`src/rtl/i2c_ball_rx_slave_if.sv`:
```
// Bus bundle for the ball-transfer I2C target: pad-side I2C lines plus the
// register/status view presented to the game controller.
interface i2c_ball_rx_slave_if;
  logic       i_scl;
  logic       i_sda;
  logic       o_sda_oe;
  logic [7:0] o_reg0, o_reg1, o_reg2, o_reg3, o_reg4, o_reg5;
  logic       o_pkt_valid;
  logic       o_slave_done;
  logic       i_done_clr;
  logic       o_busy;
  logic       o_pkt_err;

  modport slave (
    input  i_scl, i_sda, i_done_clr,
    output o_sda_oe, o_reg0, o_reg1, o_reg2, o_reg3, o_reg4, o_reg5,
           o_pkt_valid, o_slave_done, o_busy, o_pkt_err
  );

  modport master (
    output i_scl, i_sda, i_done_clr,
    input  o_sda_oe, o_reg0, o_reg1, o_reg2, o_reg3, o_reg4, o_reg5,
           o_pkt_valid, o_slave_done, o_busy, o_pkt_err
  );
endinterface

```
`src/rtl/i2c_ball_rx_slave.sv`:
```
// Write-only I2C target receiving the ball packet into six registers, committed atomically on STOP.
// Optional feature: I2C_SLV_CHECKSUM_EN appends an XOR checksum byte to the packet.

// Per-line input conditioning: 2-FF synchroniser then a run-length glitch filter.
module i2c_ball_rx_filt #(
  parameter int FILT_LEN = 3
) (
  input  logic clk,
  input  logic reset,
  input  logic raw,
  output logic filt
);
  logic [1:0]          sync;
  logic [FILT_LEN-1:0] hist;

  // Reset to the idle-bus level so no START/STOP is seen coming out of reset.
  always_ff @(posedge clk or negedge reset) begin
    if (!reset) begin
      sync <= '1;
      hist <= '1;
      filt <= 1'b1;
    end else begin
      sync <= {sync[0], raw};
      hist <= {hist[FILT_LEN-2:0], sync[1]};
      if (&hist)       filt <= 1'b1;
      else if (~|hist) filt <= 1'b0;
    end
  end
endmodule

module i2c_ball_rx_slave #(
  parameter logic [6:0] SLV_ADDR  = 7'h2A,
  parameter int         NUM_BYTES = 6,
  parameter int         FILT_LEN  = 3
) (
  input logic                 clk,
  input logic                 reset,
  i2c_ball_rx_slave_if.slave  bus
);
  localparam logic [2:0] IDLE     = 3'd0;
  localparam logic [2:0] ADDR     = 3'd1;
  localparam logic [2:0] ADDR_ACK = 3'd2;
  localparam logic [2:0] DATA     = 3'd3;
  localparam logic [2:0] DATA_ACK = 3'd4;
  localparam logic [2:0] IGNORE   = 3'd5;

`ifdef I2C_SLV_CHECKSUM_EN
  localparam int NB = NUM_BYTES + 1;
`else
  localparam int NB = NUM_BYTES;
`endif
  localparam int             IW   = $clog2(NB + 1);
  localparam logic [IW-1:0]  NB_W = IW'(NB);

  logic [1:0] raw_v, filt_v;
  logic       scl_f, sda_f, scl_q, sda_q;
  logic       scl_rise, scl_fall, start_det, stop_det;

  assign raw_v = {bus.i_scl, bus.i_sda};

  i2c_ball_rx_filt #(.FILT_LEN(FILT_LEN)) u_filt [1:0] (
    .clk  (clk),
    .reset(reset),
    .raw  (raw_v),
    .filt (filt_v)
  );

  assign scl_f     = filt_v[1];
  assign sda_f     = filt_v[0];
  assign scl_rise  = scl_f & ~scl_q;
  assign scl_fall  = ~scl_f & scl_q;
  assign start_det = scl_f & scl_q & sda_q & ~sda_f;
  assign stop_det  = scl_f & scl_q & ~sda_q & sda_f;

  logic [2:0]                 state;
  logic [2:0]                 bit_cnt;
  logic [7:0]                 sh;
  logic [7:0]                 byte_in;
  logic [IW-1:0]              idx;
  logic                       ovf, matched, ack, ninth;
  logic [NB-1:0][7:0]         shadow;
  logic [NUM_BYTES-1:0][7:0]  rg;
  logic                       sda_oe, pkt_valid, pkt_err, done, busy;
  logic                       csum_ok, pkt_good, commit;

  assign byte_in = {sh[6:0], sda_f};

`ifdef I2C_SLV_CHECKSUM_EN
  logic [7:0] csum_x;
  always_comb begin
    csum_x = '0;
    for (int i = 0; i < NUM_BYTES; i++) csum_x = csum_x ^ shadow[i];
  end
  assign csum_ok = (csum_x == shadow[NUM_BYTES]);
`else
  assign csum_ok = 1'b1;
`endif

  assign pkt_good = (idx == NB_W) & ~ovf & csum_ok;
  assign commit   = stop_det & matched & pkt_good;

  always_ff @(posedge clk or negedge reset) begin
    if (!reset) begin
      scl_q     <= 1'b1;
      sda_q     <= 1'b1;
      state     <= IDLE;
      bit_cnt   <= '0;
      sh        <= '0;
      idx       <= '0;
      ovf       <= 1'b0;
      matched   <= 1'b0;
      ack       <= 1'b0;
      ninth     <= 1'b0;
      shadow    <= '0;
      rg        <= '0;
      sda_oe    <= 1'b0;
      pkt_valid <= 1'b0;
      pkt_err   <= 1'b0;
      done      <= 1'b0;
      busy      <= 1'b0;
    end else begin
      scl_q     <= scl_f;
      sda_q     <= sda_f;
      pkt_valid <= 1'b0;
      pkt_err   <= 1'b0;
      // A new packet outranks a clear arriving in the same cycle.
      if (commit)              done <= 1'b1;
      else if (bus.i_done_clr) done <= 1'b0;

      if (start_det) begin
        // Repeated START silently drops whatever was collected so far.
        state   <= ADDR;
        busy    <= 1'b1;
        bit_cnt <= '0;
        idx     <= '0;
        ovf     <= 1'b0;
        matched <= 1'b0;
        ninth   <= 1'b0;
        sda_oe  <= 1'b0;
      end else if (stop_det) begin
        state   <= IDLE;
        busy    <= 1'b0;
        bit_cnt <= '0;
        idx     <= '0;
        ovf     <= 1'b0;
        matched <= 1'b0;
        ninth   <= 1'b0;
        sda_oe  <= 1'b0;
        if (matched) begin
          if (pkt_good) begin
            rg        <= shadow[NUM_BYTES-1:0];
            pkt_valid <= 1'b1;
          end else begin
            pkt_err <= 1'b1;
          end
        end
      end else begin
        case (state)
          ADDR: if (scl_rise) begin
            sh      <= byte_in;
            bit_cnt <= bit_cnt + 3'd1;
            if (bit_cnt == 3'd7) begin
              ack     <= (byte_in == {SLV_ADDR, 1'b0});
              matched <= (byte_in == {SLV_ADDR, 1'b0});
              state   <= ADDR_ACK;
            end
          end
          DATA: if (scl_rise) begin
            sh      <= byte_in;
            bit_cnt <= bit_cnt + 3'd1;
            if (bit_cnt == 3'd7) begin
              state <= DATA_ACK;
              if (idx < NB_W) begin
                shadow[idx] <= byte_in;
                idx         <= idx + 1'b1;
                ack         <= 1'b1;
              end else begin
                ovf <= 1'b1;
                ack <= 1'b0;
              end
            end
          end
          // First falling edge ends bit 8 and drives ACK; the next one ends the 9th clock.
          ADDR_ACK, DATA_ACK: if (scl_fall) begin
            if (!ninth) begin
              sda_oe <= ack;
              ninth  <= 1'b1;
            end else begin
              sda_oe <= 1'b0;
              ninth  <= 1'b0;
              state  <= (state == ADDR_ACK && !ack) ? IGNORE : DATA;
            end
          end
          default: ;
        endcase
      end
    end
  end

  assign bus.o_sda_oe     = sda_oe;
  assign bus.o_reg0       = rg[0];
  assign bus.o_reg1       = rg[1];
  assign bus.o_reg2       = rg[2];
  assign bus.o_reg3       = rg[3];
  assign bus.o_reg4       = rg[4];
  assign bus.o_reg5       = rg[5];
  assign bus.o_pkt_valid  = pkt_valid;
  assign bus.o_slave_done = done;
  assign bus.o_busy       = busy;
  assign bus.o_pkt_err    = pkt_err;
endmodule

```
`src/flat_wrapper.sv`:
```
// flat-port wrapper written by rule: the top's interface ports become plain ports
module i2c_ball_rx_slave_flat 
#(
  parameter logic [6:0] SLV_ADDR  = 7'h2A,
  parameter int         NUM_BYTES = 6,
  parameter int         FILT_LEN  = 3
)
  (clk, reset, bus_i_scl, bus_i_sda, bus_i_done_clr, bus_o_sda_oe, bus_o_reg0, bus_o_reg1, bus_o_reg2, bus_o_reg3, bus_o_reg4, bus_o_reg5, bus_o_pkt_valid, bus_o_slave_done, bus_o_busy, bus_o_pkt_err);
  i2c_ball_rx_slave_if bus_i ();
  input logic clk;
  input logic reset;
  input wire logic [$bits(bus_i.i_scl)-1:0] bus_i_scl;
  input wire logic [$bits(bus_i.i_sda)-1:0] bus_i_sda;
  input wire logic [$bits(bus_i.i_done_clr)-1:0] bus_i_done_clr;
  output wire logic [$bits(bus_i.o_sda_oe)-1:0] bus_o_sda_oe;
  output wire logic [$bits(bus_i.o_reg0)-1:0] bus_o_reg0;
  output wire logic [$bits(bus_i.o_reg1)-1:0] bus_o_reg1;
  output wire logic [$bits(bus_i.o_reg2)-1:0] bus_o_reg2;
  output wire logic [$bits(bus_i.o_reg3)-1:0] bus_o_reg3;
  output wire logic [$bits(bus_i.o_reg4)-1:0] bus_o_reg4;
  output wire logic [$bits(bus_i.o_reg5)-1:0] bus_o_reg5;
  output wire logic [$bits(bus_i.o_pkt_valid)-1:0] bus_o_pkt_valid;
  output wire logic [$bits(bus_i.o_slave_done)-1:0] bus_o_slave_done;
  output wire logic [$bits(bus_i.o_busy)-1:0] bus_o_busy;
  output wire logic [$bits(bus_i.o_pkt_err)-1:0] bus_o_pkt_err;
  assign bus_i.i_scl = bus_i_scl;
  assign bus_i.i_sda = bus_i_sda;
  assign bus_i.i_done_clr = bus_i_done_clr;
  assign bus_o_sda_oe = bus_i.o_sda_oe;
  assign bus_o_reg0 = bus_i.o_reg0;
  assign bus_o_reg1 = bus_i.o_reg1;
  assign bus_o_reg2 = bus_i.o_reg2;
  assign bus_o_reg3 = bus_i.o_reg3;
  assign bus_o_reg4 = bus_i.o_reg4;
  assign bus_o_reg5 = bus_i.o_reg5;
  assign bus_o_pkt_valid = bus_i.o_pkt_valid;
  assign bus_o_slave_done = bus_i.o_slave_done;
  assign bus_o_busy = bus_i.o_busy;
  assign bus_o_pkt_err = bus_i.o_pkt_err;
  i2c_ball_rx_slave #(.SLV_ADDR(SLV_ADDR), .NUM_BYTES(NUM_BYTES), .FILT_LEN(FILT_LEN)) u_core (.clk(clk), .reset(reset), .bus(bus_i));
endmodule
```
`config.mk`:
```
export PLATFORM = ihp-sg13g2
export DESIGN_NAME = i2c_ball_rx_slave_flat
export DESIGN_NICKNAME = d
export VERILOG_FILES = /design/src/rtl/i2c_ball_rx_slave_if.sv /design/src/rtl/i2c_ball_rx_slave.sv /design/src/flat_wrapper.sv
export SDC_FILE = /design/constraint.sdc
export NUM_CORES = 1
export LEC_CHECK = 0
export BUFFER_PORTS_ARGS = -buffer_cell sg13g2_buf_2
export CORE_MARGIN = 22
export CORE_UTILIZATION = 51
export CTS_CLUSTER_SIZE = 5
export DETAILED_ROUTE_END_ITERATION = 10
export HOLD_SLACK_MARGIN = 0.05
export PLACE_DENSITY = 0.76
export SLEW_MARGIN = 30
export SYNTH_ARGS = -nofsm -noshare
export SYNTH_HDL_FRONTEND = slang
export SYNTH_SLANG_ARGS = --single-unit
```
`constraint.sdc`:
```
create_clock -name clk -period 1.1 [get_ports clk]
set_input_delay 0 -clock clk [delete_from_list [all_inputs] [get_ports clk]]
set_output_delay 0 -clock clk [all_outputs]
set_load 0.005 [all_outputs]
```
==> out/metrics.yaml, run 1 <==
status:
  outcome: "finished, violations left"
  violations: "max-fanout violations, negative setup slack"
floorplan:
  ios: 58
  dieArea_um2: 32950
  tap_cells: 0
  die_w_um: 181.5
  num_rows: 36
  fp.dieH_um: 181.5
  core_um2: 18680
  initial_utilization_pct: 51.63
yosys:
  synth_nets: 352
  synth_cell_types: 27
  synth-seq-cells: 135
  yosysWarnings: 1
  syn-instance-count: 347
  synth_area_per_cell_um2: 27.80
  yosysSeqAreaShare_pct: 68.57
  netlist_area_um2: 9645
setup_path:
  worstPathMaxFanout: 8
  worst-setup-path-type: "reg2reg"
  crit_arrival_ps: 1480
  cp_slowest_stage_delay_ps: 200
  start_kind: "register"
  cp-end-kind: "register"
  cp_cell_sequence: "nand3_1, buf_1, nor4_2, buf_2, and3_1, buf_8, mux2_1"
  crit_required_ps: 1400
  cpMaxStageDelayCell: "dfrbpq_1"
timing:
  timing.final.ws_setup_ps: -73.60
  skew_ps: 9.450
  setup_viol: 48
  max_slew_margin_pct: 89.79
  tns_ps: -2180
  drv_fanout: 1
  drv_slew: 0
  rsz0062_at_grt: "yes"
  hold_viol: 0
  period_share_pct: 106.7
  fin_crit_ps: 1174
  fmaxAchievable_mhz: 852.1
  worstMarginPinSlew_ps: 256.1
finish:
  design_area_um2: 11970
  area_growth_syn_to_layout_pct: 24.06
  diodes: 0
  drive_gt1_share_pct: 28.18
  nets: 543
  fillers: 816
placed_design:
  hpwl_um: 10860
  placed_area_um2: 10680
  gp_congestion: 0.5154
  place_ws_ps: -207.0
  port_buffers: 57
pwr:
  power_mw: 11.34
  power_density_nw_per_um2: 948.1
  max-vdd-ir-drop_mv: 7.692
  leakage_nw: 517.0
clock_network:
  cts_tree: "done"
  cts-root-buf: "buf_4"
  cts.sinks: 135
  insertion_delay_ps: 430
  cts_buffer_depth: 3
  htree_num_levels: 5
  numCtsBuffers: 49
  clkTransAtPathRegs_ps: 40
grt:
  grt_overflow_total: 0
  antenna_found_initial: 0
  grt_use_total_pct: 6.471
  first_global_vias: 3481
  grt_pass1_wl_um: 24130
  grt_max_degree: 17
flow_run:
  drv_cap: 0
route:
  dr.pass1.iters: 4
  vias: 3209
  ant_nets: 0
  drc: 0
  drt-wirelength-per-cell_um: 28.69
  first_iter_violations: 149
  vias_per_cell: 5.910
  wirelength_um: 15580
hold_path:
  min_path_type: "in2reg"
-- where the power goes --
group / internal, mW / switching [mW]
Sequential: 6.93 / 0.0757
Clock: 2.18 / 1.35
Combinational: 0.344 / 0.465
Total: 9.45 / 1.89
-- cell type report --
cell class | count | area, um^2 | share of cell area (%)
multi-input combinational | 186 | 2791 | 23.32
inverter | 10 | 56.25 | 0.4701
sequential | 135 | 6624 | 55.36
clock buffer | 49 | 856.4 | 7.157
clock inverter | 7 | 38.10 | 0.3184
timing repair buffer | 156 | 1600 | 13.37
-- stage by stage --
step                cells  utilization (%)  hold WS [ps]
floorplan             347                -         50.84
global placement      469            57.13         110.4
detailed placement    470            57.17         111.0
CTS                   538            63.09         110.6
global route          543            64.05         127.7
finish                543            64.05         136.3
-- worst paths after layout --
path                                          start                        to  slack, ps  cells past startpoint
max                               u_core.bit_cnt[1]          u_core.shadow[1]        -70                      7
min                                  bus_i_done_clr   u_core.bus.o_slave_done        140                      4
max reg2reg                       u_core.bit_cnt[1]          u_core.shadow[1]        -70                      7
min reg2reg                u_core.u_filt[0].sync[0]  u_core.u_filt[0].sync[1]        190                      0
max in group asynchronous                     reset         u_core.shadow[19]        460                      4
min in group asynchronous                     reset         u_core.shadow[10]        340                      3
-- sequential cells by signal, indices dropped and copies added (netlist names), 2 cells and up --
signal / count
u_core.u_filt.filt: 2
u_core.u_filt.sync: 4
u_core.sh: 7
u_core.shadow: 48
u_core.bus.o_reg0: 8
u_core.idx: 3
u_core.bus.o_reg1: 8
u_core.state: 3
u_core.bus.o_reg5: 8
u_core.bit_cnt: 3
u_core.u_filt.hist: 6
u_core.bus.o_reg3: 8
u_core.bus.o_reg4: 8
u_core.bus.o_reg2: 8
-- critical path, delay by kind of cell, from the launching register on --
kind,cells,cell delay (ps)
AND/OR/NAND/NOR,3,350
buffers and inverters,3,340
flip-flops,1,200
multiplexers,1,150
-- cell families after synthesis --
kind of cell / share of synthesized area [%]
multiplexers: 19.94
XOR/XNOR: 1.053
AND/OR/NAND/NOR: 5.305
AO/OA/AOI/OAI: 1.956
flip-flops: 68.57
buffers and inverters: 3.179
-- placed cells by master (no fill, tap or decap), drive strengths merged, types with 3 or more instances in the layout --
cell type,Yosys,final
dfrbpq,135,135
dlygate4sd3,0,6
mux2,106,106
o21ai,5,5
nand2b,7,7
xor2,4,4
buf,16,199
nor2b,6,6
nand2,4,4
nand3,6,6
nand4,3,3
a21oi,10,10
xnor2,3,3
a21o,3,3
nor2,12,12
inv,10,17
nor4,7,7
-- metal layers --
metal   routed length, um  GRT usage, %  vias up
Metal5                  0             0        -
Metal4                236        0.1093        0
Metal1                  -             -     1725
Metal2               8820         16.78     1443
Metal3               6521         9.831       41
-- synthesized netlist by cell type (all sizes together) --
cell type	instances	share of area (%)
xor2	4	0.60
a21oi	10	0.94
nor3	2	0.26
nor2b	6	0.56
nand2b	7	0.66
nand3	6	0.56
xnor2	3	0.45
mux2	106	20
nor4	7	0.90
nand4	3	0.34
and3	2	0.26
a221oi	1	0.15
o21ai	5	0.47
inv	10	0.56
and2	2	0.19
dfrbpq	135	69
buf	16	2.6
or2	1	0.094
nor2	12	0.90
nand3b	2	0.26
a21o	3	0.40
nand2	4	0.30
-- what timing repair did --
| action | CTS | global route |
|---|---|---|
| hold buffers | 6 | 0 |
| pin swaps | 6 | 5 |
| endpoints found under the hold margin | 31 | 0 |
| setup buffers | 6 | 6 |
| gates resized for setup | 10 | 20 |
| setup endpoints to repair | 94 | 94 |
Note: power is estimated with default switching activity, not from simulation.
==> run 2, diff against run 1 <==
--- a/config.mk
+++ b/config.mk
@@ -11,7 +11,7 @@
 export CTS_CLUSTER_SIZE = 5
 export DETAILED_ROUTE_END_ITERATION = 10
 export HOLD_SLACK_MARGIN = 0.05
-export PLACE_DENSITY = 0.76
+export PLACE_DENSITY = 0.79
 export SLEW_MARGIN = 30
 export SYNTH_ARGS = -nofsm -noshare
 export SYNTH_HDL_FRONTEND = slang
==> out/metrics.yaml, run 2 (synthesized netlist as in run 1, its figures left out) <==
route:
  drt-wirelength-per-cell_um: 29.80  # +3.9%
  ant_nets: 0  # unchanged
  drc: 0  # unchanged
  first_iter_violations: 157  # +5.4%
  wl_metal4_um: 761  # +220%
  wirelength_um: 16330  # +4.9%
  dr.pass1.iters: 5  # +1
  vias_per_cell: 6.117  # +3.5%
  metal3WireLength_um: 6653  # +2.0%
  metal2_length_um: 8918  # +1.1%
  vias: 3352  # +4.5%
finish:
  design_area_um2: 12070  # +0.85%
  nets: 548  # +0.92%
  final_util_pct: 64.60  # +0.54 points
  largest_reg_flops: 48  # unchanged
  regMostFlops: "u_core.shadow"
  drive_gt1_share_pct: 28.28  # +0.11 points
  final_cell_mix: "129 x dfrbpq_1, 106 x mux2_1, 69 x buf_2, 66 x buf_1, 41 x buf_4"
  diodes: 0  # unchanged
  final_common_cell: "dfrbpq_1"
  fillers: 811  # -0.61%
  area_growth_syn_to_layout_pct: 25.11
setup_path:
  crit_required_ps: 1400  # about the same
  worstPathMaxFanout: 8  # unchanged
  crit_arrival_ps: 1470  # about the same
  cp_slowest_stage_delay_ps: 180  # -20 ps
  worst-setup-path-type: "reg2reg"
  cp_cell_sequence: "nand3_1, buf_2, nor3_2, nand4_1, buf_4, mux2_1"
  cpMaxStageDelayCell: "dfrbpq_1"
  crit_start: "u_core.bit_cnt[2]"
  start_kind: "register"
  reg2reg_from: "u_core.bit_cnt[2]"
  cp-end-kind: "register"
  path_buf_inv: 2  # -1
  critical-path-top-delay-family: "simple AND/OR/NAND/NOR gates"
floorplan:
  initial_utilization_pct: 51.63  # unchanged
  ios: 58  # unchanged
  fp.dieH_um: 181.5  # unchanged
  tap_cells: 0  # unchanged
  num_rows: 36  # unchanged
  die_w_um: 181.5  # unchanged
  dieArea_um2: 32950  # unchanged
  core_um2: 18680  # unchanged
timing:
  drv_fanout: 1  # unchanged
  hold_viol: 0  # unchanged
  fin_worst_hold_slack_ps: 134.1  # -2.196 ps
  max_slew_margin_pct: 87.19  # -2.6 points
  fin_crit_ps: 1172  # -1.878 ps
  worstMarginPinSlew_ps: 321.1  # +65.03 ps
  skew_ps: 9.350  # -0.1003 ps
  drv_slew: 0  # unchanged
  rsz0062_at_grt: "yes"
  period_share_pct: 106.5  # -0.17 points
  fmaxAchievable_mhz: 853.4  # +0.16%
  setup_viol: 76  # +58%
  timing.final.ws_setup_ps: -71.72  # +1.878 ps
clock_network:
  clkTransAtPathRegs_ps: 40  # about the same
  numCtsBuffers: 49  # unchanged
  htree_num_levels: 5  # unchanged
  cts.sinks: 135  # unchanged
  insertion_delay_ps: 430  # about the same
  cts_buffer_depth: 3  # unchanged
  cts_tree: "done"
  cts-root-buf: "buf_4"
hold_path:
  min-delay-start: "bus_i_done_clr"
  min_path_type: "in2reg"
status:
  violations: "max-fanout violations, negative setup slack"
  outcome: "finished, violations left"
pwr:
  power_mw: 11.35  # about the same
  power_density_nw_per_um2: 940.7  # -0.78%
  max-vdd-ir-drop_mv: 5.618  # -27%
  leakage_nw: 515.6  # -0.28%
placed_design:
  gp_congestion: 0.5276  # +2.4%
  hpwl_um: 11170  # +2.9%
  placed_area_um2: 10660  # -0.15%
  place_ws_ps: -109.5  # +97.45 ps
  port_buffers: 57  # unchanged
grt:
  use_metal3_pct: 10.38  # +0.55 points
  grt_max_degree: 17  # unchanged
  grtUsagemetal2_pct: 17.38  # +0.60 points
  antenna_found_initial: 0  # unchanged
  grt.busiest_layer: "Metal2"
  grt_use_total_pct: 6.774  # +0.30 points
  grt_overflow_total: 0  # unchanged
  grtUsagemetal4_pct: 0.1776  # +0.068 points
  first_global_vias: 3664  # +5.3%
  grt_pass1_wl_um: 25680  # +6.4%
flow_run:
  drv_cap: 0  # unchanged
## run 2: path summary, 6_finish.rpt
path	to	slack (ps)	cells after the start
worst min-delay path	u_core.bus.o_slave_done	130	4
max in group asynchronous	u_core.bus.o_reg0[6]	460	4
worst min register to register	u_core.u_filt[0].hist[0]	190	0
min in group asynchronous	u_core.sh[1]	200	2
worst max register to register	u_core.shadow[40]	-70	6
worst max-delay path	u_core.shadow[40]	-70	6
## run 2: metrics by stage
step | std cells | TNS [ps]
after floorplan | 347 | -121.8
after global placement | 468 | -2688
after detailed placement | 468 | -5157
after CTS | 541 | -367.2
after global routing | 548 | -6914
final | 548 | -1691
## run 2: worst register-to-register path, stage by stage (launching register included)
cell	delay [ps]
dfrbpq_1	180
nand3_1	140
buf_2	140
nor3_2	150
nand4_1	130
buf_4	150
mux2_1	160
## run 2: layout make-up
type	instances	area (um^2)	share of cell area, %
Multi-Input combinational cell	186	2780	23.03
Sequential cell	135	6624	54.89
Clock buffer	49	856.4	7.097
Clock inverter	7	38.10	0.3157
Inverter	10	58.06	0.4811
Timing Repair Buffer	161	1711	14.18
## run 2: power breakdown
part	internal, mW	switching, mW	total [mW]
sequential	6.93	0.0694	7.00
clock	2.18	1.34	3.51
combinational	0.358	0.479	0.838
## run 2: repair_timing
item | in CTS | in global routing
endpoints found under the hold margin | 14 | 0
pin swaps | 5 | 6
gates resized for setup | 20 | 15
hold buffers | 6 | 0
setup buffers | 11 | 8
setup endpoints to repair | 97 | 99
## run 2: metal layers
layer | share of wire [%] | vias up
Metal3 | 41 | 105
Metal5 | 0 | -
Metal1 | - | 1735
Metal2 | 55 | 1512
Metal4 | 4.7 | 0
==> run 3, diff against run 2 <==
--- a/config.mk
+++ b/config.mk
@@ -5,9 +5,10 @@
 export SDC_FILE = /design/constraint.sdc
 export NUM_CORES = 1
 export LEC_CHECK = 0
+export ABC_AREA = 1
 export BUFFER_PORTS_ARGS = -buffer_cell sg13g2_buf_2
 export CORE_MARGIN = 22
-export CORE_UTILIZATION = 51
+export CORE_UTILIZATION = 52
 export CTS_CLUSTER_SIZE = 5
 export DETAILED_ROUTE_END_ITERATION = 10
 export HOLD_SLACK_MARGIN = 0.05
==> out/metrics.yaml, run 3 <==
route:
  vias: 4887  # +46%
  first_iter_violations: 325  # +110%
  vias_per_cell: 6.155  # +0.62%
  dr.pass1.iters: 4  # -1
  wirelength_um: 20870  # +28%
  ant_nets: 0  # unchanged
  drt-wirelength-per-cell_um: 26.28  # -12%
  drc: 0  # unchanged
timing:
  hold_viol: 0  # unchanged
  fin_crit_ps: 1163  # -8.725 ps
  period_share_pct: 105.7  # -0.79 points
  fin_worst_hold_slack_ps: 109.3  # -24.82 ps
  max_slew_margin_pct: 89.25  # +2.1 points
  tns_ps: -1150  # +541.4 ps
  skew_ps: 7.026  # -2.324 ps
  fmaxAchievable_mhz: 859.8  # +0.75%
  drv_fanout: 1  # unchanged
  worstMarginPinSlew_ps: 269.6  # -51.50 ps
  setup_viol: 34  # -55%
  timing.final.ws_setup_ps: -63.00  # +8.725 ps
  drv_slew: 0  # unchanged
  rsz0062_at_grt: "yes"
setup_path:
  start_kind: "register"
  cp-end-kind: "register"
  worstPathMaxFanout: 6  # -2
  worst-setup-path-type: "reg2reg"
  crit_required_ps: 1340  # -60 ps
  r2r_slack_ps: -60  # about the same
  crit_arrival_ps: 1410  # -60 ps
finish:
  final_common_cell: "nand2_1"
  area_growth_syn_to_layout_pct: 27.61
  diodes: 0  # unchanged
  regMostFlops: "u_core.shadow"
  drive_gt1_share_pct: 26.95  # -1.3 points
  final_cell_mix: "136 x nand2_1, 129 x dfrbpq_1, 78 x buf_2, 76 x inv_1, 72 x buf_1"
  largest_reg_flops: 48  # unchanged
  nets: 794  # +45%
  design_area_um2: 13450  # +11%
hold_path:
  min_path_type: "in2reg"
placed_design:
  placed_area_um2: 11290  # +5.8%
  hpwl_um: 13010  # +16%
  gp_congestion: 0.4794  # -9.1%
  port_buffers: 57  # unchanged
floorplan:
  core_um2: 19870  # +6.4%
  fp.dieH_um: 186.4  # +2.7%
  initial_utilization_pct: 53.05  # +1.4 points
  ios: 58  # unchanged
  tap_cells: 0  # unchanged
  dieArea_um2: 34740  # +5.4%
  die_w_um: 186.4  # +2.7%
  num_rows: 37  # +2.8%
pwr:
  leakage_nw: 527.9  # +2.4%
  power_mw: 14.04  # +24%
  max-vdd-ir-drop_mv: 23.34  # +320%
  power_density_nw_per_um2: 1043  # +11%
clock_network:
  cts_tree: "done"
  cts_buffer_depth: 3  # unchanged
  clkTransAtPathRegs_ps: 20  # -20 ps
  cts-root-buf: "buf_8"
  cts.sinks: 135  # unchanged
  insertion_delay_ps: 360  # -70 ps
  numCtsBuffers: 49  # unchanged
  htree_num_levels: 5  # unchanged
yosys:
  ys_top_cells_by_area: "dfrbpq_1 63%, nand2_1 11%, o21ai_1 6.0%, nand3_1 4.6%, inv_1 3.6%"
  netlist_area_um2: 10540  # +9.3%
  ys.flop_type: "dfrbpq_1"
  synth_nets: 598  # +70%
  yosysSeqAreaShare_pct: 62.74  # -5.8 points
  synth-seq-cells: 135  # unchanged
  syn-instance-count: 593  # +71%
  synth_area_leader_cell: "dfrbpq_1"
  synth_cell_types: 23  # -15%
  ys_top_cells_by_count: "163 x nand2_1, 135 x dfrbpq_1, 70 x inv_1, 70 x o21ai_1, 54 x nand3_1"
  synth_top_area_share_pct: 62.74  # -5.8 points
  synth_area_per_cell_um2: 17.78  # -36%
  yosysMostFrequentCell: "nand2_1"
  yosysWarnings: 1  # unchanged
grt:
  grt_use_total_pct: 7.628  # +0.85 points
  first_global_vias: 4585  # +25%
  antenna_found_initial: 0  # unchanged
  grt_max_degree: 17  # unchanged
  grt_overflow_total: 0  # unchanged
  grt_pass1_wl_um: 30320  # +18%
status:
  violations: "max-fanout violations, negative setup slack"
  outcome: "finished, violations left"
flow_run:
  drv_cap: 0  # unchanged
-- run 3: cell count changes in the layout (fill, tap and decap cells not counted), moves of 6 or more --
cell,before,now
buf_1,66,72
buf_16,5,17
buf_2,69,78
buf_4,41,6
buf_8,23,52
inv_1,15,76
mux2_1,106,0
nand2_1,4,136
nand2_2,0,34
nand3_1,6,54
nor2_2,0,14
o21ai_1,5,70
-- run 3: cell families (layout without fill, tap and decap cells) --
family	count (synthesis)	in the layout	share of synthesized area [%]
AO/OA/AOI/OAI	76	76	6.557
XOR/XNOR	1	1	0.1377
AND/OR/NAND/NOR	271	271	20.50
flip-flops	135	135	62.74
buffers and inverters	110	311	10.07
-- run 3: worst max-delay path, cell delays in order (launching register included) --
cell and delay [ps]:
dfrbpq_1 210, inv_4 40, nand3_1 100, nor2_2 90, nand2_2 90, buf_1 90, nor2_2 80, buf_8 100
buf_2 100, nand3_1 90, nand2_1 50
-- run 3: worst paths after layout --
check	start	endpoint	cells past startpoint
max in group asynchronous	reset	u_core.shadow[5]	5
setup reg to reg	u_core.state[2]	u_core.shadow[42]	10
min in group asynchronous	reset	u_core.bus.o_reg3[4]	2
setup / recovery	u_core.state[2]	u_core.shadow[42]	10
hold reg to reg	u_core.u_filt[1].sync[0]	u_core.u_filt[1].sync[1]	0
hold / removal	bus_i_scl	u_core.u_filt[1].sync[0]	3
-- run 3: cell type report --
cell class | count | area (um^2)
Sequential cell | 135 | 6624
Fill cell | 842 | 6419
Multi-Input combinational cell | 348 | 2983
Timing Repair Buffer | 180 | 1876
Clock buffer | 49 | 1504
Inverter | 75 | 426.4
Clock inverter | 7 | 38.10
-- run 3: routing by layer --
metal	GRT usage, %	wire length [um]	up-vias
Metal1	-	-	2380
Metal2	21.25	11160	2243
Metal3	10.52	7933	260
Metal4	0.03955	1736	4
Metal5	0	33	-
-- run 3: through the flow --
step	worst slack, ps	std cells	util (%)
2_1_floorplan	121.2	593	-
3_3_place_gp	-14.28	707	56.76
3_5_place_dp	-54.01	708	56.79
4_1_cts	-4.011	776	65.57
5_1_grt	-119.4	794	67.70
6_report	-63.00	794	67.70
-- run 3: timing repair --
item / CTS / global route
setup buffers: 8 / 18
hold buffers: 4 / 0
endpoints found under the setup margin: 62 / 94
pin swaps: 4 / 30
resized for setup: 23 / 55
endpoints found under the hold margin: 8 / 0
-- run 3: where the power goes --
group / switching (mW) / total [mW] / internal, mW
logic: 0.552 / 0.832 / 0.280
clock network: 1.80 / 6.12 / 4.32
registers: 0.113 / 7.09 / 6.97
